`config.mk`:
```
export PLATFORM = asap7
export DESIGN_NAME = matrix_addsub_seq_flat
export DESIGN_NICKNAME = d
export VERILOG_FILES = /design/src/rtl/matrix_addsub_seq_if.sv /design/src/rtl/matrix_addsub_seq.sv /design/src/flat_wrapper.sv
export SDC_FILE = /design/constraint.sdc
export NUM_CORES = 1
export LEC_CHECK = 0
export BUFFER_PORTS_ARGS = -buffer_cell BUFx3_ASAP7_75t_R
export CAP_MARGIN = 15
export CORE_ASPECT_RATIO = 0.5
export CORE_MARGIN = 1
export CORE_UTILIZATION = 62
export CORNER = BC
export DETAILED_ROUTE_END_ITERATION = 10
export GPL_TIMING_DRIVEN = 0
export MAX_ROUTING_LAYER = M5
export PLACE_DENSITY = 0.94
export RECOVER_POWER = 25
export SKIP_LAST_GASP = 1
export SLEW_MARGIN = 20
export SYNTH_ARGS = -nofsm -noshare
export SYNTH_HDL_FRONTEND = slang
export SYNTH_SLANG_ARGS = --single-unit
export TNS_END_PERCENT = 20
```
`constraint.sdc`:
```
# times in ps, capacitances in fF
create_clock -name clk -period 990 [get_ports clk]
set_input_delay 49.5 -clock clk [delete_from_list [all_inputs] [get_ports clk]]
set_output_delay 49.5 -clock clk [all_outputs]
set_load 2 [all_outputs]
```
`src/rtl/matrix_addsub_seq_if.sv`:
```
// Handshake and operand/result bundle for matrix_addsub_seq.
// The master drives start/op_sub/operands; the slave (the engine) returns status and results.
interface matrix_addsub_seq_if #(
    parameter int N = 5,
    parameter int W = 8
);
    logic             start;
    logic             op_sub;
    logic [N*N*W-1:0] mat_a;
    logic [N*N*W-1:0] mat_b;
    logic             busy;
    logic             done;
    logic [N*N*W-1:0] result;
    logic             ovf;

    modport master (
        output start, op_sub, mat_a, mat_b,
        input  busy, done, result, ovf
    );

    modport slave (
        input  start, op_sub, mat_a, mat_b,
        output busy, done, result, ovf
    );
endinterface

```
`src/rtl/matrix_addsub_seq.sv`:
```
// Sequential element-wise add/subtract of two N x N signed 8-bit matrices, one element per cycle.
// Build option MATRIX_ADDSUB_SAT_EN: saturate overflowing elements instead of wrapping.
module matrix_addsub_seq #(
    parameter int N = 5,
    parameter int W = 8
) (
    input  logic                 clk,
    input  logic                 rst_n,
    matrix_addsub_seq_if.slave   bus
);
    localparam int NN   = N * N;
    localparam int IDXW = $clog2(NN);

    typedef enum logic [1:0] {
        S_IDLE = 2'd0,
        S_RUN  = 2'd1,
        S_DONE = 2'd2
    } state_t;

    state_t            r_state;
    logic [IDXW-1:0]   r_idx;
    logic [NN*W-1:0]   r_a;
    logic [NN*W-1:0]   r_b;
    logic              r_sub;
    logic              r_ovf;
    logic              r_busy;
    logic              r_done;
    logic [W-1:0]      r_res [NN];

    logic [W-1:0]      w_a_arr [NN];
    logic [W-1:0]      w_b_arr [NN];
    logic [W-1:0]      w_a_el;
    logic [W-1:0]      w_b_el;
    logic [W-1:0]      w_b_op;
    logic [W-1:0]      w_sum;
    logic [W-1:0]      w_wr;
    logic [W:0]        w_carry;
    logic              w_el_ovf;

    // Unpack latched operands and repack results element by element
    for (genvar gi = 0; gi < NN; gi++) begin : g_elem
        assign w_a_arr[gi]                = r_a[gi*W +: W];
        assign w_b_arr[gi]                = r_b[gi*W +: W];
        assign bus.result[gi*W +: W]      = r_res[gi];
    end

    assign w_a_el = w_a_arr[r_idx];
    assign w_b_el = w_b_arr[r_idx];

    // Subtraction is A + ~B + 1: invert B and feed op_sub in as carry-in
    assign w_b_op     = r_sub ? ~w_b_el : w_b_el;
    assign w_carry[0] = r_sub;
    for (genvar gi = 0; gi < W; gi++) begin : g_rca
        assign w_sum[gi]       = w_a_el[gi] ^ w_b_op[gi] ^ w_carry[gi];
        assign w_carry[gi+1]   = (w_a_el[gi] & w_b_op[gi]) |
                                 (w_carry[gi] & (w_a_el[gi] ^ w_b_op[gi]));
    end

    assign w_el_ovf = w_carry[W-1] ^ w_carry[W];

`ifdef MATRIX_ADDSUB_SAT_EN
    // On overflow both addends share A's sign, so A's sign is the true result's sign
    assign w_wr = w_el_ovf ? (w_a_el[W-1] ? {1'b1, {(W-1){1'b0}}} : {1'b0, {(W-1){1'b1}}})
                           : w_sum;
`else
    assign w_wr = w_sum;
`endif

    always_ff @(posedge clk or negedge rst_n) begin
        if (!rst_n) begin
            r_state <= S_IDLE;
            r_idx   <= '0;
            r_a     <= '0;
            r_b     <= '0;
            r_sub   <= 1'b0;
            r_ovf   <= 1'b0;
            r_busy  <= 1'b0;
            r_done  <= 1'b0;
            for (int i = 0; i < NN; i++) r_res[i] <= '0;
        end else begin
            case (r_state)
                S_IDLE: begin
                    if (bus.start) begin
                        r_a     <= bus.mat_a;
                        r_b     <= bus.mat_b;
                        r_sub   <= bus.op_sub;
                        r_ovf   <= 1'b0;
                        r_idx   <= '0;
                        r_busy  <= 1'b1;
                        r_state <= S_RUN;
                        for (int i = 0; i < NN; i++) r_res[i] <= '0;
                    end
                end
                S_RUN: begin
                    r_res[r_idx] <= w_wr;
                    if (w_el_ovf) r_ovf <= 1'b1;
                    if (r_idx == IDXW'(NN - 1)) begin
                        r_state <= S_DONE;
                        r_done  <= 1'b1;
                    end else begin
                        r_idx <= r_idx + 1'b1;
                    end
                end
                S_DONE: begin
                    r_state <= S_IDLE;
                    r_done  <= 1'b0;
                    r_busy  <= 1'b0;
                    r_idx   <= '0;
                end
                default: begin
                    r_state <= S_IDLE;
                    r_done  <= 1'b0;
                    r_busy  <= 1'b0;
                end
            endcase
        end
    end

    assign bus.busy = r_busy;
    assign bus.done = r_done;
    assign bus.ovf  = r_ovf;
endmodule
```
`src/flat_wrapper.sv`:
```
// flat-port wrapper written by rule: the top's interface ports become plain ports
module matrix_addsub_seq_flat 
#(
    parameter int N = 5,
    parameter int W = 8
)
  (clk, rst_n, bus_start, bus_op_sub, bus_mat_a, bus_mat_b, bus_busy, bus_done, bus_result, bus_ovf);
  matrix_addsub_seq_if #(.N(N), .W(W)) bus_i ();
  input  logic clk;
  input  logic rst_n;
  input wire logic [$bits(bus_i.start)-1:0] bus_start;
  input wire logic [$bits(bus_i.op_sub)-1:0] bus_op_sub;
  input wire logic [$bits(bus_i.mat_a)-1:0] bus_mat_a;
  input wire logic [$bits(bus_i.mat_b)-1:0] bus_mat_b;
  output wire logic [$bits(bus_i.busy)-1:0] bus_busy;
  output wire logic [$bits(bus_i.done)-1:0] bus_done;
  output wire logic [$bits(bus_i.result)-1:0] bus_result;
  output wire logic [$bits(bus_i.ovf)-1:0] bus_ovf;
  assign bus_i.start = bus_start;
  assign bus_i.op_sub = bus_op_sub;
  assign bus_i.mat_a = bus_mat_a;
  assign bus_i.mat_b = bus_mat_b;
  assign bus_busy = bus_i.busy;
  assign bus_done = bus_i.done;
  assign bus_result = bus_i.result;
  assign bus_ovf = bus_i.ovf;
  matrix_addsub_seq #(.N(N), .W(W)) u_core (.clk(clk), .rst_n(rst_n), .bus(bus_i));
endmodule
```
==> flow_summary.ini <==
[logic_synthesis]
synth_top_area_share_pct = 51.7
synth_ff_type = DFFASRHQNx1
ys_seq_area_share_pct = 51.7
synthTopCellsByArea = DFFASRHQNx1 (52%), AO21x1 (10%), NOR2x1 (8.0%), OAI21x1 (5.9%), OA21x2 (3.7%)
ys_ff_latch = 611
synth_area_leader_cell = DFFASRHQNx1
syn-cell-area_sq_um = 448
asyncSetResetFlopFracSynth_pct = 100
yosysWarnings = 1
synth_common_cells = DFFASRHQNx1 (611), AO21x1 (524), NOR2x1 (410), INVx1 (345), OAI21x1 (227)
yosysMostFrequentCell = DFFASRHQNx1
synth_cell_types = 35
syn_inst = 3112
syn_area_per_cell_sq_um = 0.144

[placed_design]
dpl.hpwl_um = 10400
place_ws_ps = 387
numPortBuffers = 606
gp_congestion = 0.757

[timing]
setup_viol = 0
fin_ws_ps = 330
fin_setup_tns_ps = 0
worstMarginPinSlew_ps = 602
fin_crit_ps = 660
slew_violations = 425
slew-limit-headroom_pct = -88.2
fin_crit_sh_pct = 66.7
rsz0062_at_grt = false
holdWs_ps = -6.14
fin_skew_ps = 16.7
max_freq_ghz = 1.51
hold_viol = 27

[setup_path]
cp.required_ps = 1056
arrival_ps = 726
r2r_slack_ps = 330
cp_max_fo = 10
critPathLaunchType = flip-flop
rr_worst_depth = 20
worstSetupPathType = reg -> reg
timing.rr.start = u_core.r_idx[1]
r2r-end = u_core.bus.result[181]
critPathCaptureType = flip-flop

[min_path]
hold_start = bus_mat_b[22]
min_path_type = in -> reg
min_path_cells = 4
hold-path-endpoint = u_core.r_b[22]

[drt]
wl_per_cell_um = 3.62
drtIter0Drc = 2732
drt-total-wl_um = 19500
dr_wl_m4_um = 4240
highest_layer = M5
ant_nets = 0
drc = 0
viasPerCell = 8.96
firstDrtPassIters = 8
vias = 48200
wl_m2_um = 3870
wl_m3_um = 8890

[die]
die_h_um = 21.0
start_util_pct = 62.5
die-area_sq_um = 841
io_pins = 607
placement_rows = 70
core_area_sq_um = 717
die-width_um = 40.0

[layout]
multi_input_comb_area_sq_um = 182
drive_above_1_share_pct = 41.4
post-route-util_pct = 84.4
fillCellCount = 2210
layout.nets = 5592
final-seq-area_sq_um = 232
diodes = 0
area_delta_synth_final_pct = 35.1

[job]
cap_violations = 3

[global_routing]
grt_usage_pct = 31.1
grt_pass1_vias = 40600
grt_start_max_net_pins = 131
grt_overflow = 0
grt_first_pass_wirelength_um = 24700

[clock_tree]
cts_made_buffers = 27
clk_pin_slew_ps = 36
clk_latency_ps = 89
cts_tree = built
clockBufferDepth = 3
htreeDepth = 1
cts-root-buf = BUFx8
cts_sinks = 611
cts.repair.resized = 0

[outcome]
failed_checks = hold timing, capacitance limit, slew limit
outcome = finished with violations

[power]
p_per_area_nw_per_um2 = 11400
power_leakage_nw = 300
peakVddDrop_v = 0.00824
[final cells by class]
cell class                      instances  area share [%]
Clock buffer                           40            1.71
Clock inverter                          6           0.125
Inverter                              347            2.52
Tie cell                              611            4.41
Tap cell                              176           0.848
Buffer                                249            3.20
Timing Repair Buffer                 1431            18.9
Sequential cell                       611            38.3
Multi-Input combinational cell       1904            30.1
[power breakdown]
| group | switching (W) | internal, W |
|---|---|---|
| logic | 0.00257 | 0.00175 |
| clock network | 0.000346 | 0.000299 |
| registers | 0.000413 | 0.00151 |
| total | 0.00333 | 0.00356 |
[cell families (layout without fill, tap and decap cells)]
family,Yosys count,after routing,share of synthesized area (%)
compound gates,1059,1059,23.7
xor+xnor,12,12,0.436
fa+ha+maj,6,6,0.273
buf+inv,596,2073,7.72
flops,611,611,51.7
other cells,1,611,0.00976
simple gates,827,827,16.2
[registers in the layout (all words and copies together) (netlist names)]
| register | count |
|---|---|
| u_core.r_a | 200 |
| u_core.r_idx | 5 |
| u_core.bus.busy | 1 |
| u_core.bus.result | 200 |
| u_core.r_sub | 1 |
| u_core.r_b | 200 |
| u_core.r_state | 2 |
| u_core.bus.ovf | 1 |
| u_core.bus.done | 1 |
[routing by layer]
metal  global-route usage [%]  up-vias
M1                          -    13700
M2                       45.5    22700
M3                       52.0     9007
M4                       9.72     2831
M5                       10.1        0
M6                          -        0
M7                          -        -
[per-stage QoR]
stage                     instances  power (W)  instance area [sq um]
after floorplan                3722    0.00484                    475
after global placement         4504    0.00574                    533
after detailed placement       4508    0.00578                    535
after CTS                      5361    0.00645                    605
after global routing           5375    0.00687                    605
final                          5375    0.00689                    605
[worst max path at each step]
stage                     from                      to  slack [ps]
2_1_floorplan  u_core.r_idx[0]  u_core.bus.result[135]         481
3_3_place_gp             rst_n          u_core.r_b[91]         341
3_5_place_dp   u_core.r_idx[0]  u_core.bus.result[157]         387
4_1_cts        u_core.r_idx[0]  u_core.bus.result[133]         383
5_1_grt                  rst_n          u_core.r_b[95]         337
6_report       u_core.r_idx[1]  u_core.bus.result[181]         330
[cell usage in the layout (no fill, tap or decap), drive strengths merged, types with 2 or more instances in the layout]
cell and count:
XNOR2 8, AND3 30, DFFASRHQN 611, AO33 6, AND2 106, XOR2 4, BUF 1720, OR3 115
FA 6, OR4 6, AO32 13, TIEHI 611, OA211 118, OAI21 227, AOI22 2, OA21 164
AND4 3, INV 352, OR2 19, NOR2 410, NAND2 137, AO21 524, AO22 3
[worst max-delay path, stage by stage (launching register included)]
cell and delay (ps):
DFFASRHQNx1 45, BUFx6f 19, BUFx12f 23, BUFx3 23, BUFx3 26, BUFx2 31
BUFx3 29, BUFx2 36, OAI21x1 22, OA211x2 25, INVx1 7, AO32x1 27
FAx1 20, INVx1 14, FAx1 25, FAx1 24, FAx1 22, INVx1 15
FAx1 112, BUFx2 43, OA21x2 23
[timing repair]
item / CTS / global route
hold buffers: 807 / 12
hold endpoints to repair: 532 / 12
setup buffers: 0 / 0
Power figures use the tool's default switching activity.
